[src/rtl/multicycle_ctrl.sv]
// ============================================================================
// multicycle_ctrl
//
// Control FSM for the multi-cycle MIPS core. It sequences the shared datapath
// (single cache port, one ALU, IR/A/B/ALUOut) through fetch, decode, execute,
// memory and writeback steps. It stalls on the cache mem_ready handshake and
// pulses 'illegal' for unsupported opcodes.
//
// Build option:
//   MULTICTRL_ADDI_EN  defined   -> addi (001000) runs DECODE -> IEXEC -> IWB
//                      undefined -> addi is illegal; IEXEC/IWB are not built
//
// Ports:
//   clk          in   core clock, rising edge
//   rst_n        in   synchronous active-low reset
//   opCode[5:0]  in   IR[31:26], sampled in DECODE only
//   mem_ready    in   cache finished current read/write this cycle
//   pcWrite      out  unconditional PC load
//   pcWriteCond  out  PC load if ALU zero (beq)
//   IorD         out  memory address select: 0 = PC, 1 = ALUOut
//   memRead      out  cache read request
//   memWrite     out  cache write request
//   irWrite      out  load IR from memory data
//   memtoReg     out  regfile write data: 0 = ALUOut, 1 = MDR
//   regDst       out  write register: 0 = rt, 1 = rd
//   regWrite     out  regfile write enable
//   ALUSrcA      out  0 = PC, 1 = A
//   ALUSrcB[1:0] out  00 = B, 01 = 4, 10 = sext imm, 11 = sext imm << 2
//   ALUOp[1:0]   out  00 = add, 01 = sub, 10 = funct decode
//   pcSource[1:0]out  00 = ALU result, 01 = ALUOut, 10 = jump target
//   instr_done   out  pulse on an instruction's final cycle
//   illegal      out  pulse when an unsupported opcode is seen in DECODE
//   state[3:0]   out  current state encoding (debug)
//
// state  | code | meaning
// -------+------+-----------------------------------------------
// FETCH  |  0   | read instruction, PC+4; wait on mem_ready
// DECODE |  1   | branch target into ALUOut, dispatch on opcode
// MEMADR |  2   | effective address for lw/sw
// MEMRD  |  3   | load data read; wait on mem_ready
// MEMWB  |  4   | load writeback from MDR
// MEMWR  |  5   | store write; wait on mem_ready
// EXEC   |  6   | R-type ALU operation
// RWB    |  7   | R-type writeback to rd
// BRANCH |  8   | beq compare and conditional PC load
// JUMP   |  9   | PC <= jump target
// IEXEC  | 10   | addi ALU operation (MULTICTRL_ADDI_EN only)
// IWB    | 11   | addi writeback to rt (MULTICTRL_ADDI_EN only)
// ============================================================================
module multicycle_ctrl (
    input  logic       clk,
    input  logic       rst_n,
    input  logic [5:0] opCode,
    input  logic       mem_ready,
    output logic       pcWrite,
    output logic       pcWriteCond,
    output logic       IorD,
    output logic       memRead,
    output logic       memWrite,
    output logic       irWrite,
    output logic       memtoReg,
    output logic       regDst,
    output logic       regWrite,
    output logic       ALUSrcA,
    output logic [1:0] ALUSrcB,
    output logic [1:0] ALUOp,
    output logic [1:0] pcSource,
    output logic       instr_done,
    output logic       illegal,
    output logic [3:0] state
);

    localparam logic [3:0] S_FETCH  = 4'd0;
    localparam logic [3:0] S_DECODE = 4'd1;
    localparam logic [3:0] S_MEMADR = 4'd2;
    localparam logic [3:0] S_MEMRD  = 4'd3;
    localparam logic [3:0] S_MEMWB  = 4'd4;
    localparam logic [3:0] S_MEMWR  = 4'd5;
    localparam logic [3:0] S_EXEC   = 4'd6;
    localparam logic [3:0] S_RWB    = 4'd7;
    localparam logic [3:0] S_BRANCH = 4'd8;
    localparam logic [3:0] S_JUMP   = 4'd9;
`ifdef MULTICTRL_ADDI_EN
    localparam logic [3:0] S_IEXEC  = 4'd10;
    localparam logic [3:0] S_IWB    = 4'd11;
`endif

    // Opcode class, decoded in DECODE and latched so later states do not
    // depend on opCode staying stable.
    localparam logic [2:0] CLS_NONE  = 3'd0;
    localparam logic [2:0] CLS_RTYPE = 3'd1;
    localparam logic [2:0] CLS_LW    = 3'd2;
    localparam logic [2:0] CLS_SW    = 3'd3;
    localparam logic [2:0] CLS_BEQ   = 3'd4;
    localparam logic [2:0] CLS_J     = 3'd5;
`ifdef MULTICTRL_ADDI_EN
    localparam logic [2:0] CLS_ADDI  = 3'd6;
`endif
    localparam logic [2:0] CLS_ILL   = 3'd7;

    logic [3:0] state_q, state_d;
    logic [2:0] cls_q, cls_d;
    logic [2:0] dec_cls;

    // ------------------------------------------------------------------
    // Opcode decode
    // ------------------------------------------------------------------
    always_comb begin
        dec_cls = CLS_ILL;
        case (opCode)
            6'b000000: dec_cls = CLS_RTYPE;
            6'b100011: dec_cls = CLS_LW;
            6'b101011: dec_cls = CLS_SW;
            6'b000100: dec_cls = CLS_BEQ;
            6'b000010: dec_cls = CLS_J;
`ifdef MULTICTRL_ADDI_EN
            6'b001000: dec_cls = CLS_ADDI;
`endif
            default:   dec_cls = CLS_ILL;
        endcase
    end

    // ------------------------------------------------------------------
    // State register
    // ------------------------------------------------------------------
    always_ff @(posedge clk) begin
        if (!rst_n) begin
            state_q <= S_FETCH;
            cls_q   <= CLS_NONE;
        end else begin
            state_q <= state_d;
            cls_q   <= cls_d;
        end
    end

    // ------------------------------------------------------------------
    // Next-state logic
    // ------------------------------------------------------------------
    always_comb begin
        state_d = S_FETCH;
        cls_d   = cls_q;
        case (state_q)
            S_FETCH:  state_d = mem_ready ? S_DECODE : S_FETCH;
            S_DECODE: begin
                cls_d = dec_cls;
                case (dec_cls)
                    CLS_RTYPE: state_d = S_EXEC;
                    CLS_LW,
                    CLS_SW:    state_d = S_MEMADR;
                    CLS_BEQ:   state_d = S_BRANCH;
                    CLS_J:     state_d = S_JUMP;
`ifdef MULTICTRL_ADDI_EN
                    CLS_ADDI:  state_d = S_IEXEC;
`endif
                    default:   state_d = S_FETCH;
                endcase
            end
            // Only lw/sw reach MEMADR; anything else is a corrupted class
            // and is recovered by refetching.
            S_MEMADR: begin
                if (cls_q == CLS_LW)
                    state_d = S_MEMRD;
                else if (cls_q == CLS_SW)
                    state_d = S_MEMWR;
                else
                    state_d = S_FETCH;
            end
            S_MEMRD:  state_d = mem_ready ? S_MEMWB : S_MEMRD;
            S_MEMWB:  state_d = S_FETCH;
            S_MEMWR:  state_d = mem_ready ? S_FETCH : S_MEMWR;
            S_EXEC:   state_d = S_RWB;
            S_RWB:    state_d = S_FETCH;
            S_BRANCH: state_d = S_FETCH;
            S_JUMP:   state_d = S_FETCH;
`ifdef MULTICTRL_ADDI_EN
            S_IEXEC:  state_d = S_IWB;
            S_IWB:    state_d = S_FETCH;
`endif
            default:  state_d = S_FETCH;
        endcase
    end

    // ------------------------------------------------------------------
    // Output logic. Everything defaults to 0; reset overrides all of it so
    // no write strobe can escape during the cycle rst_n is low.
    // ------------------------------------------------------------------
    always_comb begin
        pcWrite     = 1'b0;
        pcWriteCond = 1'b0;
        IorD        = 1'b0;
        memRead     = 1'b0;
        memWrite    = 1'b0;
        irWrite     = 1'b0;
        memtoReg    = 1'b0;
        regDst      = 1'b0;
        regWrite    = 1'b0;
        ALUSrcA     = 1'b0;
        ALUSrcB     = 2'b00;
        ALUOp       = 2'b00;
        pcSource    = 2'b00;
        instr_done  = 1'b0;
        illegal     = 1'b0;
        if (rst_n) begin
            case (state_q)
                S_FETCH: begin
                    memRead = 1'b1;
                    ALUSrcB = 2'b01;
                    irWrite = mem_ready;
                    pcWrite = mem_ready;
                end
                S_DECODE: begin
                    ALUSrcB    = 2'b11;
                    illegal    = (dec_cls == CLS_ILL);
                    instr_done = (dec_cls == CLS_ILL);
                end
                S_MEMADR: begin
                    ALUSrcA = 1'b1;
                    ALUSrcB = 2'b10;
                end
                S_MEMRD: begin
                    memRead = 1'b1;
                    IorD    = 1'b1;
                end
                S_MEMWB: begin
                    regWrite   = 1'b1;
                    memtoReg   = 1'b1;
                    instr_done = 1'b1;
                end
                S_MEMWR: begin
                    memWrite   = 1'b1;
                    IorD       = 1'b1;
                    instr_done = mem_ready;
                end
                S_EXEC: begin
                    ALUSrcA = 1'b1;
                    ALUOp   = 2'b10;
                end
                S_RWB: begin
                    regWrite   = 1'b1;
                    regDst     = 1'b1;
                    instr_done = 1'b1;
                end
                S_BRANCH: begin
                    ALUSrcA     = 1'b1;
                    ALUOp       = 2'b01;
                    pcWriteCond = 1'b1;
                    pcSource    = 2'b01;
                    instr_done  = 1'b1;
                end
                S_JUMP: begin
                    pcWrite    = 1'b1;
                    pcSource   = 2'b10;
                    instr_done = 1'b1;
                end
`ifdef MULTICTRL_ADDI_EN
                S_IEXEC: begin
                    ALUSrcA = 1'b1;
                    ALUSrcB = 2'b10;
                end
                S_IWB: begin
                    regWrite   = 1'b1;
                    instr_done = 1'b1;
                end
`endif
                default: ;
            endcase
        end
    end

    assign state = state_q;

endmodule

[config.mk]
export PLATFORM = asap7
export DESIGN_NAME = multicycle_ctrl
export DESIGN_NICKNAME = d
export VERILOG_FILES = /design/src/rtl/multicycle_ctrl.sv
export SDC_FILE = /design/constraint.sdc
export NUM_CORES = 1
export LEC_CHECK = 0
export BUFFER_PORTS_ARGS = -buffer_cell BUFx4_ASAP7_75t_R
export CAP_MARGIN = 20
export CELL_PAD_IN_SITES_DETAIL_PLACEMENT = 1
export CELL_PAD_IN_SITES_GLOBAL_PLACEMENT = 1
export CORE_MARGIN = 0.75
export CORE_UTILIZATION = 40
export CORNER = BC
export DETAILED_ROUTE_END_ITERATION = 10
export GPL_ROUTABILITY_DRIVEN = 0
export GPL_TIMING_DRIVEN = 0
export PLACE_DENSITY_LB_ADDON = 0.1
export SLEW_MARGIN = 20
export SYNTH_ARGS = -nofsm -noshare
export SYNTH_HDL_FRONTEND = slang
export SYNTH_SLANG_ARGS = --single-unit
[constraint.sdc]
# times in ps, capacitances in fF
create_clock -name clk -period 270 [get_ports clk]
set_input_delay 54 -clock clk [delete_from_list [all_inputs] [get_ports clk]]
set_output_delay 54 -clock clk [all_outputs]
set_load 0.5 [all_outputs]
==> reports/metrics.csv, run 1 <==
metric,value,unit
Final Skew,1.70,ps
number of primary I/O pins,31,
wire length of the first global-routing pass,448,um
total gr overflow,0,
crit end category,output pin,
WL/cell,1.62,um
H-Tree Depth,1,
worst path required time,216,ps
Longest Clk Path Bufs,2,
sort of element at the start of the critical path,register,
Post-Route Setup TNS,0,ps
number of cells on the worst hold path,1,
post-synthesis register bit count,7,
Filler cells,227,
share of the yosys chip area belonging to registers,18.2,%
clock buffers created by TritonCTS,3,
Setup CP Type,reg -> out,
vias post-DR,1013,
critical path arrival,184,ps
M3 Routed Length,135,um
latest clock arrival within the worst-skew pair,28,ps
Final Hold Fails,0,
slew of the pin with the lowest slew margin,30.4,ps
Util after Layout,58.3,%
Tmin final,238,ps
area of the multi-input gates,7.63,um2
"Warnings, synthesis",1,
drt via density,6.03,
Max-cap violations,0,
initial detailed-routing violation count,15,
buffers added on ports,30,
cell area after synthesis,11.2,um2
total wire length after detailed routing,272,um
count of endpoints failing setup in the final report,0,
Final nets,140,
Pre-antenna DRT Iters,4,
Residual DRC,0,
crit path cell chain,BUFx6f > AND2x4 > AND3x4 > AND4x2 > AO21x2 > BUFx4,
cell total after placement,164,
sequential cell area,2.04,um2
diodes inserted,0,
Horiz. Die Dim,6.79,um
number of placement rows,19,
All-Layer GR Usage,7.81,%
critical-path maximum fanout,10,
Reg2Reg Depth,5,
min-delay worst type,reg -> reg,
CORE AREA,26.9,um2
clock-pin slew of the registers on the worst-case setup and hold paths,12,ps
CTS tree,done,
vias in the first global route,1048,
post-DP HPWL,227,um
clock sink count,7,
leakage power total,11.8,nW
Starting Density,41.7,%
CP max stage delay,38,ps
post-route clock period utilization,88.2,%
DRT antenna net count,0,
largest net degree at the start of global routing,11,
total nets after synthesis,105,
Worst IR Drop VDD,0.00337,V
M4 Routed Length,16,um
library cells used by synthesis,34,
Die H,6.79,um
Synth Area per Inst,0.117,um2
Syn-to-layout area delta,39.8,%
worst-path cell with the longest stage delay,DFFHQNx1,
Max Slew Vio Count,0,
fmax,4.20,GHz
share of layout cells above drive strength 1,63.8,%
setup repair after global routing missed its margin,no,
root cell of the clock tree,BUFx2,
number of setup buffers added after CTS,0,
post-cts hold buffer count,0,
CTS resizes,0,
post-layout instance count excluding filler cells,168,
power density over cell area,7030,mW/mm2
result of the run,finished clean,
full die area,46.2,um2
Slew HR,90.5,%
wire length on M2,102,um
synthesized netlist cell count,96,
-- layout make-up --
class / instances / area share [%]
multi-input cells: 70 / 48.7
plain buffers: 9 / 6.23
inverters: 10 / 3.63
flip-flops and latches: 7 / 13.0
clock buffers: 4 / 1.86
well taps: 38 / 7.07
repair buffers: 30 / 19.5
-- registers in the layout, indices dropped and copies added, names as in the netlist --
signal,flops
state,4
cls_q,3
-- cells in the mapped netlist --
cell / instances / area (um2)
OA31x2: 2 / 0.437
AOI21x1: 1 / 0.117
NOR2x1: 5 / 0.437
BUFx4f: 2 / 0.233
AND3x4: 2 / 0.408
OR2x2: 2 / 0.175
AND4x2: 2 / 0.233
AO32x1: 3 / 0.350
XOR2x1: 1 / 0.175
INVx2: 1 / 0.0583
AO21x1: 2 / 0.175
AND2x4: 1 / 0.146
OR3x1: 1 / 0.0875
INVx3: 2 / 0.146
XNOR2x2: 2 / 0.321
OR4x1: 2 / 0.204
OA22x2: 1 / 0.146
NAND2x1: 2 / 0.175
DFFHQNx1: 7 / 2.04
OA21x2: 8 / 0.816
XOR2x2: 1 / 0.160
AND5x1: 1 / 0.117
BUFx6f: 3 / 0.437
BUFx2: 3 / 0.219
AND3x1: 13 / 1.14
BUFx3: 1 / 0.0875
INVx5: 1 / 0.102
OR5x1: 2 / 0.233
AND2x2: 11 / 0.962
AO21x2: 1 / 0.102
INVx1: 6 / 0.262
AOI211x1: 1 / 0.175
OA211x2: 2 / 0.233
AND3x2: 1 / 0.102
-- worst max-delay path, delay by kind of cell (launching register included) --
kind                   cells  cell delay, ps
and+or+nand+nor            3              69
DFF                        1              38
buffers and inverters      2              33
AOI/OAI and AO/OA          1              13
-- logic make-up after synthesis --
family / Yosys count / synth area share [%]
and+or+nand+nor: 45 / 39.4
AOI/OAI and AO/OA: 21 / 22.8
buffers and inverters: 19 / 13.8
DFF: 7 / 18.2
xor gates and xnor gates: 4 / 5.85
-- metal layers --
layer	vias up	share of wire, %	global-route usage [%]
M1	402	-	-
M6	0	0	0
M7	-	0	0
M4	29	5.9	2.40
M3	52	50	16.7
M5	0	6.3	2.49
M2	530	38	16.2
-- path summary, 6_finish.rpt --
kind                            startpoint          to  slack [ps]
worst max register to register    state[2]    state[1]         115
worst min register to register    cls_q[2]    cls_q[2]          40
worst min-delay path              cls_q[2]    cls_q[2]          40
worst max-delay path              state[3]  instr_done          32
-- where the power goes --
part	internal (mW)	leakage [nW]	switching [mW]	total, mW
logic	0.0194	10.5	0.0140	0.0334
registers	0.0412	1.14	0.000832	0.0421
clock network	0.0195	0.174	0.0152	0.0347
-- per-stage QoR --
step                worst slack [ps]  hold slack, ps  area (um2)  total power [mW]
floorplan                       76.9            37.8        11.2            0.0639
global placement                38.0            38.8        15.4            0.0762
detailed placement              37.0            39.9        15.4            0.0766
CTS                             32.4            40.5        15.7             0.110
global route                    25.5            42.8        15.7             0.114
finish                          31.9            40.1        15.7             0.110
-- cells in the final DEF (no fill, tap or decap), types with 2 or more instances in the layout --
master / n
DFFHQNx1: 7
NOR2x1: 5
OA31x2: 2
OA211x2: 2
AND2x2: 11
BUFx4f: 2
AND3x4: 2
AO32x1: 3
BUFx2: 7
AO21x1: 2
OR2x2: 2
NAND2x1: 2
INVx1: 6
BUFx4: 30
INVx3: 2
AND4x2: 2
OA21x2: 8
AND3x1: 13
OR4x1: 2
OR5x1: 2
XNOR2x2: 2
BUFx6f: 3
Note: power is estimated with default switching activity, not from simulation.
==> run 2: changes to the inputs <==
- CORE_UTILIZATION: 40 -> 35
- CTS_CLUSTER_SIZE: default -> 14
- SLEW_MARGIN: 20 -> 25
==> reports/metrics.csv, run 2 (synthesized netlist as in run 1, its figures left out) <==
metric,value,unit
Max Slew Vio Count,0,
"most common cell after layout, fill and taps aside",BUFx4,
minimum setup slack in the final design,30.9,ps
"top library cells by usage in the layout, fill and taps aside","30 x BUFx4, 13 x AND3x1, 11 x AND2x2",
Syn-to-layout area delta,40.3,%
Tmin final,239,ps
launch point of the worst reg-to-reg path,state[2],
CP max stage delay,39,ps
clock buffers created by TritonCTS,3,
Post-Route Setup TNS,0,ps
Residual DRC,0,
CTS resizes,0,
Longest Clk Path Bufs,2,
fmax,4.18,GHz
diodes inserted,0,
critical path arrival,185,ps
number of setup buffers added after CTS,0,
largest net degree at the start of global routing,11,
crit end category,output pin,
relative contribution of combinational cells to total power,30.2,%
drt via density,5.93,
All-Layer GR Usage,6.85,%
number of placement rows,20,
leakage power total,11.8,nW
worst path required time,216,ps
setup repair after global routing missed its margin,no,
Final Hold Fails,0,
P_int,0.0801,mW
sort of element at the start of the critical path,register,
total wire length after detailed routing,267,um
critical-path maximum fanout,10,
number of cells on the worst hold path,1,
share of total power in sequential cells,38.1,%
result of the run,finished clean,
crit path cell chain,BUFx6f > AND2x4 > AND3x4 > AND4x2 > AO21x2 > BUFx4,
vias post-DR,1008,
share of layout cells above drive strength 1,63.8,%
CORE AREA,30.3,um2
Slew HR,90.3,%
Final nets,140,
post-DP HPWL,215,um
number of primary I/O pins,31,
Switching Fraction,27.5,%
Final Skew,1.44,ps
clock sink count,7,
Die H,7.16,um
startpoint of the most critical hold path,cls_q[2],
Tot Pwr,0.111,mW
Setup CP Type,reg -> out,
clock-pin slew of the registers on the worst-case setup and hold paths,12,ps
min-delay worst type,reg -> reg,
Horiz. Die Dim,7.16,um
H-Tree Depth,1,
full die area,51.3,um2
clock network fraction of total power,31.7,%
power density over cell area,7030,mW/mm2
flip-flop count of the largest register after layout,4,
Setup WS pre-CTS,36.7,ps
Max-cap violations,0,
hold path endpoint,cls_q[2],
initial detailed-routing violation count,4,
CTS tree,done,
DRT antenna net count,0,
count of endpoints failing setup in the final report,0,
latest clock arrival within the worst-skew pair,28,ps
Worst IR Drop VDD,0.00341,V
Util after Layout,51.9,%
buffers added on ports,30,
worst setup slack for register-to-register paths,116,ps
Starting Density,37.0,%
root cell of the clock tree,BUFx2,
WL/cell,1.57,um
total gr overflow,0,
vias in the first global route,1045,
post-cts hold buffer count,0,
wire length of the first global-routing pass,447,um
post-route clock period utilization,88.6,%
slew of the pin with the lowest slew margin,31.0,ps
worst flop-to-flop path endpoint,state[1],
Sw Pwr,0.0304,mW
Pre-antenna DRT Iters,2,
Reg2Reg Depth,5,
worst-path cell with the longest stage delay,DFFHQNx1,
run 2: cell counts in the layout (fill, tap and decap cells not counted):
No cell type changed its count.
run 2: power by group through the flow:
stage	Combinational (mW)	Clock, mW	Sequential [mW]
global placement	0.0331	0	0.0432
detailed placement	0.0334	0	0.0432
floorplan	0.0208	0	0.0431
finish	0.0334	0.0351	0.0421
CTS	0.0336	0.0359	0.0421
global route	0.0348	0.0377	0.0421
run 2: per-layer routing:
metal  vias to the layer above  global-route usage, %  routed length, um
M6                           0                      0                  0
M1                         402                      -                  -
M4                          29                   2.16                 16
M3                          52                   12.9                122
M5                           0                   3.01                 18
M2                         525                   15.5                110
M7                           -                      0                  0
run 2: final cells by class:
type                            count  area [um2]
Multi-Input combinational cell     70        7.63
Fill cell                         246        14.6
Buffer                              9       0.977
Inverter                           10       0.569
Clock buffer                        4       0.292
Sequential cell                     7        2.04
Timing Repair Buffer               30        3.06
Tap cell                           40        1.17
run 2: worst max path at each step:
stage | startpoint | to | slack [ps]
5_1_grt | state[3] | instr_done | 25
4_1_cts | state[3] | instr_done | 31
3_3_place_gp | opCode[0] | instr_done | 37
6_report | state[3] | instr_done | 31
3_5_place_dp | opCode[0] | instr_done | 37
2_1_floorplan | opCode[0] | instr_done | 77
run 2: stage by stage:
step,cell area [um2],instances,hold slack [ps]
after floorplan,11.2,96,37.8
after global placement,15.4,166,38.8
after detailed placement,15.4,166,39.9
after CTS,15.7,170,40.2
after global routing,15.7,170,41.6
final,15.7,170,39.3
run 2: worst max-delay path, delay by kind of cell (launching register included):
kind | cells | cell delay (ps)
AOI/OAI and AO/OA | 1 | 13
DFF | 1 | 39
buffers and inverters | 2 | 33
and+or+nand+nor | 3 | 70
==> run 3: changes to the inputs <==
- PLACE_DENSITY: default -> 0.82
- PLACE_DENSITY_LB_ADDON: 0.1 -> default
==> reports/metrics.csv, run 3 (synthesized netlist as in run 1, its figures left out) <==
metric,value,unit
DRT antenna net count,0,
clock sink count,7,
post-layout instance count excluding filler cells,170,
worst path required time,216,ps
Slew HR,90.3,%
Pre-antenna DRT Iters,2,
clock-pin slew of the registers on the worst-case setup and hold paths,13,ps
Tmin final,239,ps
critical-path maximum fanout,10,
number of setup buffers added after CTS,0,
count of endpoints failing setup in the final report,0,
cell total after placement,166,
Final nets,140,
min-delay worst type,reg -> reg,
"top library cells by usage in the layout, fill and taps aside","30 x BUFx4, 13 x AND3x1, 11 x AND2x2",
Filler cells,238,
Final Hold Fails,0,
slew of the pin with the lowest slew margin,30.9,ps
post-route clock period utilization,88.6,%
clock buffers created by TritonCTS,3,
crit path cell chain,BUFx6f > AND2x4 > AND3x4 > AND4x2 > AO21x2 > BUFx4,
initial detailed-routing violation count,13,
Residual DRC,0,
CTS tree,done,
"most common cell after layout, fill and taps aside",BUFx4,
CP max stage delay,39,ps
Post-Route Setup TNS,0,ps
fmax,4.18,GHz
H-Tree Depth,1,
flip-flop count of the largest register after layout,4,
All-Layer GR Usage,6.60,%
sort of element at the start of the critical path,register,
vias post-DR,983,
total gr overflow,0,
full die area,51.3,um2
Die H,7.16,um
Final Skew,1.92,ps
Reg2Reg Depth,5,
number of primary I/O pins,31,
Starting Density,37.0,%
largest net degree at the start of global routing,11,
CTS resizes,0,
total wire length after detailed routing,257,um
setup repair after global routing missed its margin,no,
Setup CP Type,reg -> out,
share of layout cells above drive strength 1,63.8,%
buffers added on ports,30,
number of cells on the worst hold path,1,
diodes inserted,0,
Worst IR Drop VDD,0.00297,V
wire length of the first global-routing pass,436,um
drt via density,5.78,
vias in the first global route,1007,
Syn-to-layout area delta,41.7,%
crit end category,output pin,
result of the run,finished clean,
power density over cell area,8270,mW/mm2
number of placement rows,20,
post-cts hold buffer count,0,
Horiz. Die Dim,7.16,um
CORE AREA,30.3,um2
post-DP HPWL,220,um
WL/cell,1.51,um
worst-path cell with the longest stage delay,DFFHQNx1,
latest clock arrival within the worst-skew pair,28,ps
Max Slew Vio Count,0,
leakage power total,12.0,nW
Hold WS,39.8,ps
critical path arrival,185,ps
Longest Clk Path Bufs,2,
Max-cap violations,0,
root cell of the clock tree,BUFx2,
-- run 3: cell count changes in the layout (fill, tap and decap cells not counted) --
cell    previous run  this run
BUFx12             0         1
BUFx2              7         6
-- run 3: area by class of cell --
| cell class | count | area (um2) | area share [%] |
|---|---|---|---|
| plain buffers | 9 | 0.977 | 6.15 |
| flip-flops and latches | 7 | 2.04 | 12.8 |
| well taps | 40 | 1.17 | 7.34 |
| clock buffers | 4 | 0.452 | 2.84 |
| inverters | 10 | 0.569 | 3.58 |
| repair buffers | 30 | 3.06 | 19.3 |
| multi-input cells | 70 | 7.63 | 48.0 |
-- run 3: power breakdown --
| group | leakage [nW] | internal [mW] | switching (mW) | total (mW) |
|---|---|---|---|---|
| clock | 0.359 | 0.0396 | 0.0165 | 0.0561 |
| combinational | 10.5 | 0.0194 | 0.0139 | 0.0333 |
| sequential | 1.14 | 0.0412 | 0.000839 | 0.0420 |
| total | 12.0 | 0.100 | 0.0313 | 0.131 |
-- run 3: metal layers --
| layer | global-route usage, % | wire length, um |
|---|---|---|
| M7 | 0 | 0 |
| M6 | 0 | 0 |
| M5 | 2.84 | 10 |
| M4 | 1.50 | 16 |
| M3 | 14.4 | 129 |
| M2 | 13.1 | 100 |
-- run 3: path summary, 6_finish.rpt --
check                                   to  startpoint  slack [ps]
worst max-delay path            instr_done    state[3]          31
worst min-delay path              cls_q[2]    cls_q[2]          40
worst max register to register    state[1]    state[2]         115
worst min register to register    cls_q[2]    cls_q[2]          40
-- run 3: metrics by stage --
| step | instance area, um2 | util (%) | setup slack (ps) | power, mW |
|---|---|---|---|---|
| finish | 15.9 | 52.4 | 30.9 | 0.131 |
| global route | 15.9 | 52.4 | 25.0 | 0.135 |
| CTS | 15.9 | 52.4 | 30.5 | 0.132 |
| detailed placement | 15.4 | 50.9 | 35.9 | 0.0767 |
| global placement | 15.4 | 50.9 | 36.8 | 0.0762 |
| floorplan | 11.2 | - | 76.9 | 0.0639 |
-- run 3: critical path, delay by kind of cell (launching register included) --
kind                   cells  cell delay [ps]
buffers and inverters      2               33
AND/OR/NAND/NOR            3               69
flip-flops                 1               39
AO/OA/AOI/OAI              1               13
